<file path="config.mk">
export PLATFORM = ihp-sg13g2
export DESIGN_NAME = aes_ct_collector
export DESIGN_NICKNAME = d
export VERILOG_FILES = /design/src/rtl/aes_ct_collector_pkg.sv /design/src/rtl/aes_ct_fifo.sv /design/src/rtl/aes_ct_collector.sv
export SDC_FILE = /design/constraint.sdc
export NUM_CORES = 1
export LEC_CHECK = 0
export ABC_CLOCK_PERIOD_IN_PS = 3500
export CAP_MARGIN = 0
export CELL_PAD_IN_SITES_DETAIL_PLACEMENT = 1
export CELL_PAD_IN_SITES_GLOBAL_PLACEMENT = 2
export CORE_MARGIN = 22
export CORE_UTILIZATION = 49
export CTS_CLUSTER_DIAMETER = 40
export DETAILED_ROUTE_END_ITERATION = 10
export DONT_BUFFER_PORTS = 1
export PLACE_DENSITY = 0.88
export SLEW_MARGIN = 20
export SYNTH_ARGS = -nofsm -noshare
export SYNTH_HDL_FRONTEND = slang
export SYNTH_SLANG_ARGS = --single-unit
</file>
<file path="constraint.sdc">
create_clock -name clk -period 3.5 [get_ports clk]
set_input_delay 0.175 -clock clk [delete_from_list [all_inputs] [get_ports clk]]
set_output_delay 0.175 -clock clk [all_outputs]
set_load 0.05 [all_outputs]
</file>
<file path="src/rtl/aes_ct_collector_pkg.sv">
// Shared widths and latency for the AES ciphertext collector and its FIFO.
package aes_ct_collector_pkg;
    localparam int AES_BLOCK_W     = 128;
    localparam int AES_ENC_LATENCY = 11;
    localparam int AES_WORD_W      = 32;
    localparam int AES_CT_DEPTH    = 4;

    // Index width that stays legal when there is only one entry.
    function automatic int idx_w(input int n);
        return (n > 1) ? $clog2(n) : 1;
    endfunction
endpackage

</file>
<file path="src/rtl/aes_ct_fifo.sv">
// Synchronous block FIFO with a combinational head read; the caller guarantees no push when full
// unless a pop happens on the same edge.
module aes_ct_fifo
    import aes_ct_collector_pkg::*;
#(
    parameter int W     = AES_BLOCK_W,
    parameter int DEPTH = AES_CT_DEPTH
) (
    input  logic                     clk,
    input  logic                     rst,
    input  logic                     push,
    input  logic [W-1:0]             din,
    input  logic                     pop,
    output logic [$clog2(DEPTH):0]   count,
    output logic [W-1:0]             head
);
    localparam int AW = idx_w(DEPTH);

    logic [W-1:0]  mem [DEPTH];
    logic [AW-1:0] wr_ptr, rd_ptr;

    always_ff @(posedge clk) begin
        if (push) mem[wr_ptr] <= din;
    end

    // Pointers wrap naturally because DEPTH is a power of two.
    always_ff @(posedge clk or negedge rst) begin
        if (!rst) begin
            wr_ptr <= '0;
            rd_ptr <= '0;
            count  <= '0;
        end else begin
            if (push) wr_ptr <= wr_ptr + 1'b1;
            if (pop)  rd_ptr <= rd_ptr + 1'b1;
            if (push && !pop)      count <= count + 1'b1;
            else if (pop && !push) count <= count - 1'b1;
        end
    end

    assign head = mem[rd_ptr];
endmodule

</file>
<file path="src/rtl/aes_ct_collector.sv">
// Tracks in-flight AES blocks from their launch enable, buffers finished ciphertexts and
// streams them out as MSB-first words, with an advisory credit signal back to the source.
module aes_ct_collector
    import aes_ct_collector_pkg::*;
#(
    parameter int BLOCK_LENGTH = AES_BLOCK_W,
    parameter int WORD_W       = AES_WORD_W,
    parameter int LATENCY      = AES_ENC_LATENCY,
    parameter int DEPTH        = AES_CT_DEPTH
) (
    input  logic                    clk,
    input  logic                    rst,
    input  logic                    blk_en,
    input  logic [BLOCK_LENGTH-1:0] ct_in,
    output logic                    blk_ready,
    output logic [WORD_W-1:0]       m_data,
    output logic                    m_valid,
    output logic                    m_last,
    input  logic                    m_ready,
    input  logic                    ovf_clr,
    output logic                    ovf_flag,
    output logic [7:0]              ovf_cnt
);
    localparam int NW  = BLOCK_LENGTH / WORD_W;
    localparam int CW  = $clog2(DEPTH) + 1;
    localparam int IFW = $clog2(LATENCY + 1);
    localparam int WIW = idx_w(NW);
    localparam logic [WIW-1:0] LAST_W  = WIW'(NW - 1);
    localparam logic [CW-1:0]  DEPTH_C = CW'(DEPTH);

    logic [LATENCY-1:0]      vpipe;
    logic [IFW-1:0]          in_flight;
    logic [CW-1:0]           fifo_count;
    logic [BLOCK_LENGTH-1:0] head;
    logic [WIW-1:0]          widx;
    logic                    push_req, push_ok, drop, word_acc, block_pop;

    assign push_req  = vpipe[LATENCY-1];
    assign m_valid   = (fifo_count != '0);
    assign word_acc  = m_valid && m_ready;
    assign block_pop = word_acc && (widx == LAST_W);
    // A full FIFO still takes the block when the head leaves on the same edge.
    assign push_ok   = push_req && ((fifo_count < DEPTH_C) || block_pop);
    assign drop      = push_req && !push_ok;
    assign blk_ready = (32'(fifo_count) + 32'(in_flight)) < 32'(DEPTH);
    assign m_last    = m_valid && (widx == LAST_W);
    assign m_data    = m_valid ? head[BLOCK_LENGTH-1-int'(widx)*WORD_W -: WORD_W] : '0;

    aes_ct_fifo #(.W(BLOCK_LENGTH), .DEPTH(DEPTH)) u_fifo (
        .clk   (clk),
        .rst   (rst),
        .push  (push_ok),
        .din   (ct_in),
        .pop   (block_pop),
        .count (fifo_count),
        .head  (head)
    );

    always_ff @(posedge clk or negedge rst) begin
        if (!rst) begin
            vpipe     <= '0;
            in_flight <= '0;
            widx      <= '0;
        end else begin
            vpipe <= (vpipe << 1) | LATENCY'(blk_en);
            if (blk_en && !push_req)      in_flight <= in_flight + IFW'(1);
            else if (push_req && !blk_en) in_flight <= in_flight - IFW'(1);
            if (word_acc) widx <= (widx == LAST_W) ? '0 : widx + 1'b1;
        end
    end

    // A drop on the same edge as a clear leaves a fresh count of one.
    always_ff @(posedge clk or negedge rst) begin
        if (!rst) begin
            ovf_flag <= 1'b0;
            ovf_cnt  <= '0;
        end else if (drop) begin
            ovf_flag <= 1'b1;
            if (ovf_clr)                ovf_cnt <= 8'd1;
            else if (ovf_cnt != 8'hFF)  ovf_cnt <= ovf_cnt + 8'd1;
        end else if (ovf_clr) begin
            ovf_flag <= 1'b0;
            ovf_cnt  <= '0;
        end
    end
endmodule

</file>
Yosys cells after proc, flatten, opt, wreduce, memory -nomap -nowiden
Memory sizes are Yosys's and may differ from the RTL's.
Cells that the tools add are included.

word-level totals
  register bits = 33
  memory bits (writable) = 512
  input port bits = 133
  word-level logic and storage cells = 59
  memories = 1

memories
  name        depth  width  rd ports  clocked after Yosys merged registers in  write ports  line               text
  u_fifo.mem  4      128    1         0                                        1            aes_ct_fifo.sv:19  logic [W-1:0] mem [DEPTH];

cells by class
  add/sub/neg operators = 10
  order comparisons = 2
  eq/ne operators = 2
  shifts and indexed selects = 1
  muxes and demuxes = 14
  bitwise operators = 1
  reduce and logical (&&, ||, !) cells = 20

operators with widths
  cell                                                 count
  indexed part select 159 x 8 -> 32 bit                1
  2-to-1 mux 32 bit                                    1
  2-to-1 mux 8 bit                                     4
  bitwise OR 11 x 1 -> 11 bit                          1
  logical AND 1 bit                                    9
  adder 8 x 1 -> 8 bit (second input constant)         1
  2-to-1 mux 4 bit                                     2
  != test 8 bit (second input constant)                1
  nonzero test 2 bit                                   4
  subtractor 7 x 7 -> 8 bit (first input constant)     1
  adder 2 x 1 -> 2 bit (second input constant)         3
  2-to-1 mux 3 bit                                     2
  adder 3 x 4 -> 5 bit                                 1
  < comparator 5 x 3 -> 1 bit (second input constant)  1
  adder 4 x 1 -> 4 bit (second input constant)         1
  logical NOT 1 bit                                    4
  2-to-1 mux 1 bit                                     4
  subtractor 4 x 1 -> 4 bit (second input constant)    1
  adder 3 x 1 -> 3 bit (second input constant)         1
  < comparator 3 bit (second input constant)           1
  nonzero test 3 bit                                   1
  subtractor 3 x 1 -> 3 bit (second input constant)    1
  == test 2 bit (second input constant)                1
  2-to-1 mux 2 bit                                     1
  2 further kinds                                      2

Logic depth before layout (Yosys ltp)
Gate-level depths: netlist of the first run.

  depth after elaboration = 9
  depth in mapped cells = 9
  gate-level depth less buffers = 4

Hierarchy
Synthesis of the first run repeated with hierarchy kept, for this count alone.

unflattened totals
  cells, all modules = 1,449
  area, all modules = 46,357.8 µm²

by module, submodules not included
  module            instances  cells each  area an instance (µm²)
  aes_ct_fifo       1          1,274       42,689.2
  aes_ct_collector  1          175         3,668.7

Worst setup path after synthesis of the first run
No wires, ideal clock.

  path type = reg2out
  start point = register u_fifo.rd_ptr[0]
  end point = output m_data[21]
  arrival = 1.234 ns
  required time = 3.325 ns
  setup slack = 2.091 ns
  cell stages (with the launch flop) = 6
  cells stage by stage = dfrbpq_1 buf_2 buf_1 mux4_1 a22oi_1 nand2_1

between the ends
  longest elaborated chain between the ends = 3

ends and longest elaborated chain
  item                                   line                    text
  start, declared                        aes_ct_fifo.sv:20       logic [AW-1:0] wr_ptr, rd_ptr;
  start signal, assigned                 aes_ct_fifo.sv:34       if (pop) rd_ptr <= rd_ptr + 1'b1;
  memory read (4 x 128 bit)              -
  indexed part select 159 x 8 -> 32 bit  aes_ct_collector.sv:47  assign m_data = m_valid ? head[BLOCK_LENGTH-1-int'(widx)*WORD_W -: WORD_W] : '0;
  2-to-1 mux 32 bit                      aes_ct_collector.sv:47
  end, declared                          aes_ct_collector.sv:16  output logic [WORD_W-1:0] m_data,

No other way between the ends.

Worst setup path in the final report of the first run
  start point = register u_fifo.count[2]
  end point = output m_data[9]

between the ends
  longest elaborated chain between the ends = 2

ends and longest elaborated chain
  item                    line                    text
  start, declared         aes_ct_fifo.sv:14       output logic [$clog2(DEPTH):0] count,
  start signal, assigned  aes_ct_fifo.sv:35       if (push && !pop) count <= count + 1'b1;
  start signal, assigned  aes_ct_fifo.sv:36       else if (pop && !push) count <= count - 1'b1;
  nonzero test 3 bit      aes_ct_collector.sv:39  assign m_valid = (fifo_count != '0);
  2-to-1 mux 32 bit       aes_ct_collector.sv:47

No other way between the ends.

==> qor_table.md, run 1 <==
| Quantity | Reported |
| --- | --- |
| Max Freq | 0.386 GHz |
| Number of global-route vias before repair | 16900 |
| Rows | 80 |
| Most frequent cells after synthesis | sg13g2_dfrbpq_1, sg13g2_mux2_1, sg13g2_mux4_1 |
| Main flop type after synthesis | sg13g2_dfrbpq_1 |
| Cell area after synthesis | 45100 µm² |
| Cell at the root of the clock tree | sg13g2_buf_16 |
| Total Power | 30200 µW |
| Area leader, netlist | sg13g2_dfrbpq_1 |
| Core Footprint | 91600 µm² |
| Pins over their fanout limit | 1 |
| Aggregate negative setup slack | 0 ns |
| Leading cell type by number of instances after synthesis | sg13g2_dfrbpq_1 |
| Sort of element at the end of the critical path | primary output |
| Area Overhead vs Synth | 31.0% |
| Initial core utilization | 49.2% |
| Vias | 14800 |
| Ratio of routed vias to standard cells | 6.03 |
| Number of clock sinks | 545 |
| Metal2 wire length | 51600 µm |
| Final Hold Vio Count | 0 |
| Max-capacitance violation count | 0 |
| Max H-tree Level | 5 |
| Bufs on Longest Clock Path | 4 |
| Worst-margin pin slew | 0.998 ns |
| Clk slew on worst S/H paths | 0.02 ns |
| ANT cells | 0 |
| Type of the most critical hold path | in2reg |
| Minimum period implied by the final worst setup slack | 2.59 ns |
| Leakage power total | 2.38 µW |
| Global router's overall resource usage | 10.2% |
| Final critical-path share of the clock period | 74.0% |
| Pin count of the biggest net entering global routing | 34 |
| Run status | finished, violations left |
| Number of different library cells in the post-synthesis netlist | 33 |
| Average wire per cell in the routed design | 38.9 µm |
| Total of warnings raised by yosys | 1 |
| Power per Cell Area | 511 nW/µm² |
| RSZ-0062 raised after global routing | no |
| Post-synth top area share | 59.2% |
| Horizontal die dimension | 347 µm |
| Main area contributors after synthesis | sg13g2_dfrbpq_1, sg13g2_mux2_1, sg13g2_mux4_1 |
| Wire length on Metal4 | 1120 µm |
| Source-to-sink clock delay at the later pin of the worst-skew pair | 0.40 ns |
| Die footprint | 121000 µm² |
| Tap Cells | 0 |
| Share of final-layout standard cells stronger than drive strength 1 | 9.76% |
| Vertical die dimension | 347 µm |
| Worst vdd rail ir drop | 13400 µV |
| Wire length reported by the detailed router | 95200 µm |
| DPL Wire Length | 66400 µm |
| Layout Nets | 2503 |
| Setup fix buffers added after clock tree synthesis | 0 |
| Buffers added on ports | 0 |
| Register bit count reported by yosys | 545 |
| Drt drc | 0 |
| Worst Skew | 0.0155 ns |
| Resized Gates After CTS | 0 |
| Antenna Nets Post-Route | 0 |
| Critical path peak fanout | 8 |
| Global placer's final weighted congestion | 0.509 |
| Clock tree from TritonCTS | built |
| Startpoint type of the worst setup path | register |
| Portion of the post-synthesis area used by sequential elements | 59.2% |
| CTS Hold Buffers Added | 132 |
| Rel. slew slack | 60.2% |
| Critical path class | reg2out |
| Max-slew violation count | 0 |
| Average instance area after synthesis | 29.6 µm² |
| Violations in the final reports | max-fanout violations |
| Violation count after the first detailed-routing iteration | 570 |
| Routed wl Metal3 | 42500 µm |
| Critical Path AT | 2.41 ns |
| Cts bufs inserted | 162 |
| Number of I/O pins | 177 |
| Number of antenna violations at the first check in global routing | 0 |
| GR Overflow Total | 0 |
| Global-route wire length before repair | 140000 µm |
| Gate count after technology mapping | 1522 |
| Worst endpoint required time | 3.32 ns |
| Detailed Routing Iterations Pass 1 | 4 |
| Total setup violations reported at the end of the flow | 0 |
[path summary, 6_finish.rpt]
| check | start | slack (ns) | cells past startpoint | endpoint |
|---|---|---|---|---|
| min | blk_en | 0.07 | 4 | in_flight[1] |
| min in group asynchronous | rst | 0.43 | 2 | ovf_flag |
| min reg2reg | vpipe[0] | 0.19 | 0 | vpipe[1] |
| max | u_fifo.count[2] | 0.91 | 6 | m_data[9] |
| max in group asynchronous | rst | 2.39 | 5 | vpipe[6] |
| max reg2reg | widx[0] | 1.30 | 7 | u_fifo.mem[1][114] |
[flip-flops by register name (all words and copies together) (netlist names)]
register and flops:
u_fifo.mem 512, u_fifo.wr_ptr 2, ovf_flag 1, u_fifo.rd_ptr 2
in_flight 4, vpipe 11, ovf_cnt 8, widx 2
u_fifo.count 3
[per-stage QoR]
stage / instance area (µm²) / hold WS (ns) / setup WS (ns) / std cells / utilization [%]
floorplan: 48800 / 0.184 / 2.09 / 2033 / -
global placement: 47800 / 0.185 / 1.28 / 2067 / 52.2
detailed placement: 47800 / 0.186 / 1.27 / 2067 / 52.2
CTS: 59000 / 0.00371 / 0.799 / 2443 / 64.4
global route: 59100 / 0.000537 / 0.646 / 2450 / 64.5
finish: 59100 / 0.0730 / 0.911 / 2450 / 64.5
[cell usage in the layout, fill, tap and decap left out, types with 12 or more instances in the layout]
cell,count
sg13g2_a22oi_1,66
sg13g2_buf_1,157
sg13g2_buf_16,186
sg13g2_buf_8,13
sg13g2_dfrbpq_1,545
sg13g2_dlygate4sd3_1,132
sg13g2_inv_1,29
sg13g2_inv_2,21
sg13g2_mux2_1,514
sg13g2_mux4_1,127
sg13g2_nand2_1,37
sg13g2_nor2_1,12
sg13g2_tiehi,512
[critical path, stage by stage (launching register included)]
cell and delay, ns:
sg13g2_dfrbpq_1 0.24, sg13g2_nor3_1 0.45, sg13g2_nor3_1 0.31, sg13g2_buf_1 0.28, sg13g2_buf_1 0.21, sg13g2_a22oi_1 0.18
sg13g2_nand2_1 0.34
[where the power goes]
| part | switching (µW) | internal, µW |
|---|---|---|
| logic | 3070 | 3380 |
| clock network | 2830 | 8040 |
| registers | 984 | 11900 |
| total | 6880 | 23300 |
[final cells by class]
cell class	count	area, µm²
clock buffer	199	8740
tie	512	3720
multi-input combinational	840	16100
sequential	545	26700
fill	4649	32500
clock inverter	45	319
inverter	12	67.1
timing repair buffer	297	3370
[cell families (layout without fill, tap and decap cells)]
family	Yosys count	after routing	synth area share, %
buf+inv	136	553	4.95
other cells	1	512	0.0161
simple gates	99	99	1.93
compound gates	89	89	2.10
mux	641	641	31.4
xor+xnor	11	11	0.354
flops	545	545	59.2
[layer usage]
layer   share of wire [%]  GRT usage [%]  up-vias
Metal3                 45           16.7      126
Metal2                 54           25.1     7074
Metal5                  0              0        -
Metal1                  -              -     7581
Metal4                1.2         0.0700        0
Note: power is estimated with default switching activity, not from simulation.
==> run 2: changes to the inputs <==
--- a/config.mk
+++ b/config.mk
@@ -5,16 +5,17 @@
 export SDC_FILE = /design/constraint.sdc
 export NUM_CORES = 1
 export LEC_CHECK = 0
-export ABC_CLOCK_PERIOD_IN_PS = 3500
+export ABC_AREA = 1
+export ABC_CLOCK_PERIOD_IN_PS = 2200
 export CAP_MARGIN = 0
 export CELL_PAD_IN_SITES_DETAIL_PLACEMENT = 1
 export CELL_PAD_IN_SITES_GLOBAL_PLACEMENT = 2
 export CORE_MARGIN = 22
-export CORE_UTILIZATION = 49
+export CORE_UTILIZATION = 38
 export CTS_CLUSTER_DIAMETER = 40
 export DETAILED_ROUTE_END_ITERATION = 10
 export DONT_BUFFER_PORTS = 1
-export PLACE_DENSITY = 0.88
+export PLACE_DENSITY = 0.83
 export SLEW_MARGIN = 20
 export SYNTH_ARGS = -nofsm -noshare
 export SYNTH_HDL_FRONTEND = slang
==> constraint.sdc (replaced) <==
create_clock -name clk -period 2.2 [get_ports clk]
set_input_delay 0.11 -clock clk [delete_from_list [all_inputs] [get_ports clk]]
set_output_delay 0.11 -clock clk [all_outputs]
set_load 0.05 [all_outputs]
==> run 2 against run 1 <==
  * Hold slack lost 0.015 ns
  * Final area up 8.6%
  * Clock power increased by 61%
  * Via count is 52% higher
  * Area after synthesis is 7.4% higher
  * The run still ends with max-fanout violations unresolved
  * Routed wire length increased by 27%
  * Largest power group unchanged
  * Global-route usage decreased by 0.59 points
  * Die area up 33%
  * Register-to-register slack worse by 1.1 ns
  * First-iteration DRC count grew 53%
==> qor_table.md, run 2 <==
| Quantity | Reported |
| --- | --- |
| Layout Nets | 4148 |
| Vias | 22500 |
| Average instance area after synthesis | 16.1 µm² |
| Worst endpoint required time | 2.09 ns |
| Startpoint type of the worst setup path | register |
| Violations in the final reports | max-fanout violations |
| Buffers added on ports | 0 |
| Number of flip-flops under the largest register name | 512 |
| Total setup violations reported at the end of the flow | 0 |
| Top Layer Used | Metal5 |
| Share of final-layout standard cells stronger than drive strength 1 | 9.89% |
| Initial core utilization | 38.2% |
| Rel. slew slack | 80.4% |
| Max Freq | 0.490 GHz |
| Number of global-route vias before repair | 24100 |
| Clock tree from TritonCTS | built |
| Drt drc | 0 |
| Core occupancy in the finished layout | 50.6% |
| Cell area after synthesis | 48400 µm² |
| Setup fix buffers added after clock tree synthesis | 0 |
| Power per Cell Area | 808 nW/µm² |
| Average wire per cell in the routed design | 29.4 µm |
| Ratio of routed vias to standard cells | 5.49 |
| Final critical-path share of the clock period | 92.7% |
| Worst-margin pin slew | 0.492 ns |
| Register bit count reported by yosys | 545 |
| Bufs on Longest Clock Path | 4 |
| Number of different library cells in the post-synthesis netlist | 25 |
| Leading registers by flop count | u_fifo.mem: 512 flops, vpipe: 11 flops, ovf_cnt: 8 flops |
| Vertical die dimension | 401 µm |
| Pins over their fanout limit | 1 |
| Most common cell after layout, fill and taps aside | sg13g2_o21ai_1 |
| Area Overhead vs Synth | 32.4% |
| Synthesized-area fraction occupied by ao, oa, aoi and oai cells | 18.4% |
| Minimum period implied by the final worst setup slack | 2.04 ns |
| Tap Cells | 0 |
| ANT cells | 0 |
| Gate count after technology mapping | 3002 |
| Wire length on Metal4 | 1290 µm |
| Critical path class | reg2out |
| Global-route wire length before repair | 179000 µm |
| Leading cell type by number of instances after synthesis | sg13g2_o21ai_1 |
| Total of warnings raised by yosys | 1 |
| Number of clock sinks | 545 |
| Detailed Routing Iterations Pass 1 | 5 |
| Simple-gate area share of the yosys netlist | 15.8% |
| Share of the synthesized netlist area taken by xor and xnor gates | 0.330% |
| Commonest cells after routing, fill and taps aside | sg13g2_o21ai_1, sg13g2_dfrbpq_1, sg13g2_nand2_1 |
| Area leader, netlist | sg13g2_dfrbpq_1 |
| DPL Wire Length | 92300 µm |
| Worst Skew | 0.0116 ns |
| Antenna Nets Post-Route | 0 |
| Most frequent cells after synthesis | sg13g2_o21ai_1, sg13g2_dfrbpq_1, sg13g2_nand2_1 |
| Sort of element at the end of the critical path | primary output |
| Final Hold Vio Count | 0 |
| Source-to-sink clock delay at the later pin of the worst-skew pair | 0.40 ns |
| Max H-tree Level | 5 |
| Number of I/O pins | 177 |
| Routed wl Metal3 | 54900 µm |
| Horizontal die dimension | 401 µm |
| Global router's overall resource usage | 9.66% |
| Main flop type after synthesis | sg13g2_dfrbpq_1 |
| Post-placement worst setup slack | 0.177 ns |
| Run status | finished, violations left |
| Rows | 94 |
| Cell at the root of the clock tree | sg13g2_buf_16 |
| Leakage power total | 4.01 µW |
| Number of antenna violations at the first check in global routing | 0 |
| Die footprint | 161000 µm² |
| Worst vdd rail ir drop | 20300 µV |
| Global placer's final weighted congestion | 0.498 |
| Portion of the post-synthesis area used by sequential elements | 55.1% |
| GR Overflow Total | 0 |
| Violation count after the first detailed-routing iteration | 872 |
| Mux share of post-synthesis cell area | 0% |
| Metal2 wire length | 64400 µm |
| Clk slew on worst S/H paths | 0.02 ns |
| Largest register by flop count | u_fifo.mem |
| Type of the most critical hold path | in2reg |
| Core Footprint | 127000 µm² |
| Main area contributors after synthesis | sg13g2_dfrbpq_1, sg13g2_o21ai_1, sg13g2_nand2_1 |
| Max-slew violation count | 0 |
| Wire length reported by the detailed router | 121000 µm |
| Hold Worst Slack | 0.0581 ns |
| Combinational family with the most area after synthesis | compound AO/OA/AOI/OAI gates |
| Critical Path AT | 1.93 ns |
| Cts bufs inserted | 173 |
| Critical path peak fanout | 8 |
| Max-capacitance violation count | 0 |
| Worst-case setup margin in the final layout | 0.161 ns |
| Pin count of the biggest net entering global routing | 34 |
| Post-synth top area share | 55.1% |
[run 2: cell types whose count changed after synthesis, moves of 127 or more]
cell             previous run  this run
sg13g2_o21ai_1             10       689
sg13g2_inv_1               11       283
sg13g2_a21oi_1              8       270
sg13g2_nand2b_1             6       213
sg13g2_mux2_1             514         0
sg13g2_mux4_1             127         0
sg13g2_nand2_1             37       534
[run 2: cell type report]
class | instances | area, µm²
clock buffer | 205 | 8800
sequential | 545 | 26700
multi-input combinational | 1942 | 17000
tie | 512 | 3720
fill | 8467 | 62600
timing repair buffer | 555 | 5930
clock inverter | 52 | 361
inverter | 286 | 1580
[run 2: cell families (layout without fill, tap and decap cells)]
| kind of cell | Yosys count | count (layout) |
|---|---|---|
| and+or+nand+nor | 954 | 954 |
| xor gates and xnor gates | 11 | 11 |
| DFF | 545 | 545 |
| AOI/OAI and AO/OA | 977 | 977 |
| buffers and inverters | 514 | 1098 |
| other | 1 | 512 |
[run 2: metrics by stage]
stage	setup TNS (ns)	total power, µW	instances	cell area, µm²
final	0	51800	4097	64100
after global routing	-0.00324	54200	4097	64100
after CTS	-0.919	51800	4091	63900
after detailed placement	0	33900	3702	52400
after global placement	0	33500	3701	52400
after floorplan	0	29100	3513	52100
[run 2: report_power, final]
part / switching (µW) / internal (µW) / total [µW]
registers: 1510 / 19300 / 20800
clock network: 4590 / 12900 / 17500
logic: 8460 / 5100 / 13600
total: 14600 / 37300 / 51800
[run 2: metal layers]
metal   track usage, %  vias to the layer above
Metal1               -                    11900
Metal2            23.2                    10400
Metal3            16.1                      185
Metal4               0                        2
Metal5               0                        -
[run 2: final timing paths]
path | start | to | slack, ns | depth (start not counted)
setup / recovery | u_fifo.rd_ptr[0] | m_data[11] | 0.16 | 11
hold / removal | blk_en | in_flight[3] | 0.06 | 4
setup reg to reg | u_fifo.count[2] | u_fifo.mem[3][97] | 0.25 | 9
hold reg to reg | vpipe[0] | vpipe[1] | 0.19 | 0
max in group asynchronous | rst | u_fifo.count[0] | 0.94 | 5
min in group asynchronous | rst | u_fifo.wr_ptr[1] | 0.49 | 2
[run 2: repair_timing]
action	CTS	global route
pin swaps	2	5
cloned	0	0
resized for setup	28	47
hold buffers	132	0
endpoints found under the setup margin	32	33
hold endpoints to repair	562	0
[run 2: worst max-delay path, cell delays in order (launching register included)]
cell and delay [ns]:
sg13g2_dfrbpq_2 0.22, sg13g2_inv_4 0.12, sg13g2_buf_8 0.12, sg13g2_buf_2 0.11
sg13g2_buf_4 0.12, sg13g2_buf_1 0.17, sg13g2_a21oi_1 0.10, sg13g2_o21ai_1 0.05
sg13g2_a21oi_1 0.16, sg13g2_nor4_2 0.18, sg13g2_nor2_1 0.06, sg13g2_buf_4 0.12
==> run 3: changes to the inputs <==
--- a/config.mk
+++ b/config.mk
@@ -7,14 +7,14 @@
 export LEC_CHECK = 0
 export ABC_AREA = 1
 export ABC_CLOCK_PERIOD_IN_PS = 2200
+export BUFFER_PORTS_ARGS = -buffer_cell sg13g2_buf_2
 export CAP_MARGIN = 0
 export CELL_PAD_IN_SITES_DETAIL_PLACEMENT = 1
 export CELL_PAD_IN_SITES_GLOBAL_PLACEMENT = 2
 export CORE_MARGIN = 22
-export CORE_UTILIZATION = 38
+export CORE_UTILIZATION = 37
 export CTS_CLUSTER_DIAMETER = 40
 export DETAILED_ROUTE_END_ITERATION = 10
-export DONT_BUFFER_PORTS = 1
 export PLACE_DENSITY = 0.83
 export SLEW_MARGIN = 20
 export SYNTH_ARGS = -nofsm -noshare
==> run 3 against run 2 <==
  * Worst setup slack improved by 0.031 ns
  * The flow still finishes with violations (max-fanout violations)
  * Hold slack improved by 0.13 ns
  * Flip-flop and latch count did not move
  * Sequential power barely moved
  * Via count rose by 2.2%
==> qor_table.md, run 3 (synthesized netlist as in run 2, its figures left out) <==
| Quantity | Reported |
| --- | --- |
| Cell breakdown of the critical path | inv_1 -> buf_8 -> buf_8 -> buf_8 -> buf_2 -> buf_2 -> a21oi_1 -> o21ai_1 -> a21oi_1 -> nor3_2 -> a21oi_1 -> buf_2 |
| Final cell count without fillers | 4247 |
| Die footprint | 165000 µm² |
| Number of clock sinks | 545 |
| GR Overflow Total | 0 |
| Total setup violations reported at the end of the flow | 0 |
| Vias | 23000 |
| Global-route wire length before repair | 181000 µm |
| Worst-margin pin slew | 0.388 ns |
| Count of placed standard cells including taps | 3847 |
| CP top delay family | buffers and inverters |
| Worst vdd rail ir drop | 26900 µV |
| Leakage power total | 4.13 µW |
| Most common cell after layout, fill and taps aside | sg13g2_o21ai_1 |
| RSZ-0062 raised after global routing | no |
| Global router's overall resource usage | 9.52% |
| Minimum period implied by the final worst setup slack | 2.01 ns |
| Max H-tree Level | 5 |
| Wire length reported by the detailed router | 121000 µm |
| Area Overhead vs Synth | 34.8% |
| Detailed Routing Iterations Pass 1 | 4 |
| Number of antenna violations at the first check in global routing | 0 |
| Cell at the root of the clock tree | sg13g2_buf_16 |
| Max-slew violation count | 0 |
| Power per Cell Area | 788 nW/µm² |
| Cts bufs inserted | 175 |
| Pin count of the biggest net entering global routing | 17 |
| Number of I/O pins | 177 |
| Critical Path AT | 1.90 ns |
| Violations in the final reports | max-fanout violations |
| Largest register by flop count | u_fifo.mem |
| Max Freq | 0.498 GHz |
| Hold Worst Slack | 0.192 ns |
| Horizontal die dimension | 406 µm |
| Antenna Nets Post-Route | 0 |
| Worst endpoint required time | 2.09 ns |
| Commonest cells after routing, fill and taps aside | sg13g2_o21ai_1, sg13g2_dfrbpq_1, sg13g2_nand2_1 |
| Final Hold Vio Count | 0 |
| Average wire per cell in the routed design | 28.6 µm |
| Type of the most critical hold path | reg2reg |
| Count of buffering cells on the critical path with inverters included | 7 |
| Critical path class | reg2out |
| Drt drc | 0 |
| Layout Nets | 4292 |
| Startpoint type of the worst setup path | register |
| Run status | finished, violations left |
| Ratio of routed vias to standard cells | 5.42 |
| Pins over their fanout limit | 1 |
| Sort of element at the end of the critical path | primary output |
| Bufs on Longest Clock Path | 4 |
| ANT cells | 0 |
| Vertical die dimension | 406 µm |
| Aggregate negative setup slack | 0 ns |
| Source-to-sink clock delay at the later pin of the worst-skew pair | 0.40 ns |
| Max-capacitance violation count | 0 |
| Core Footprint | 130000 µm² |
| Critical path peak fanout | 8 |
| Final critical-path share of the clock period | 91.3% |
| Violation count after the first detailed-routing iteration | 940 |
| Initial core utilization | 37.3% |
| Rows | 95 |
| Total Power | 51500 µW |
| Core occupancy in the finished layout | 50.3% |
| Max incr delay on CP | 0.17 ns |
| Leading registers by flop count | u_fifo.mem: 512 flops, vpipe: 11 flops, ovf_cnt: 8 flops |
| Clk slew on worst S/H paths | 0.02 ns |
| Rel. slew slack | 84.5% |
| Tap Cells | 0 |
| Number of global-route vias before repair | 24600 |
| Buffers added on ports | 176 |
| Global placer's final weighted congestion | 0.503 |
| DPL Wire Length | 92600 µm |
| Worst Skew | 0.0166 ns |
| Share of final-layout standard cells stronger than drive strength 1 | 13.4% |
| Clock tree from TritonCTS | built |
| Number of flip-flops under the largest register name | 512 |
| Slowest stage cell, crit path | sg13g2_dfrbpq_1 |
## run 3: cell types whose count changed in the layout (fill, tap and decap cells not counted), sizes merged
cell	change
buf	+141
inv	+9
## run 3: power breakdown
part / switching [µW] / internal, µW
clock network: 4630 / 12900
registers: 1480 / 19300
logic: 8460 / 4750
## run 3: through the flow
stage | setup slack (ns) | cell area, µm²
floorplan | 0.883 | 52100
global placement | 0.222 | 53400
detailed placement | 0.143 | 53400
CTS | -0.0167 | 65000
global route | 0.00320 | 65300
finish | 0.192 | 65300
## run 3: worst paths after layout
| path | cells after the start | slack, ns | from | endpoint |
|---|---|---|---|---|
| min in group asynchronous | 2 | 0.34 | rst | widx[1] |
| worst min-delay path | 0 | 0.19 | vpipe[1] | vpipe[2] |
| worst min register to register | 0 | 0.19 | vpipe[1] | vpipe[2] |
| worst max register to register | 11 | 0.29 | widx[0] | u_fifo.mem[0][103] |
| max in group asynchronous | 4 | 1.35 | rst | in_flight[2] |
| worst max-delay path | 12 | 0.19 | u_fifo.rd_ptr[1] | m_data[2] |
## run 3: layer usage
metal | routed length, µm | share of wire (%) | GRT usage (%)
Metal2 | 64800 | 53 | 22.9
Metal4 | 1660 | 1.4 | 0.0383
Metal3 | 54900 | 45 | 15.8
Metal5 | 0 | 0 | 0
## run 3: final cells by class
class / count / area, µm²
fillers: 8705 / 64500
flip-flops and latches: 545 / 26700
multi-input cells: 1942 / 17000
clock buffers: 204 / 8770
repair buffers: 697 / 7020
tie cells: 512 / 3720
inverters: 286 / 1580
clock inverters: 61 / 441
## run 3: timing repair
action,in CTS,in global routing
setup endpoints to repair,32,31
setup buffers,0,3
hold buffers,131,1
gates resized for setup,43,54
gates cloned,0,0
hold endpoints to repair,518,3
pin swaps,2,4
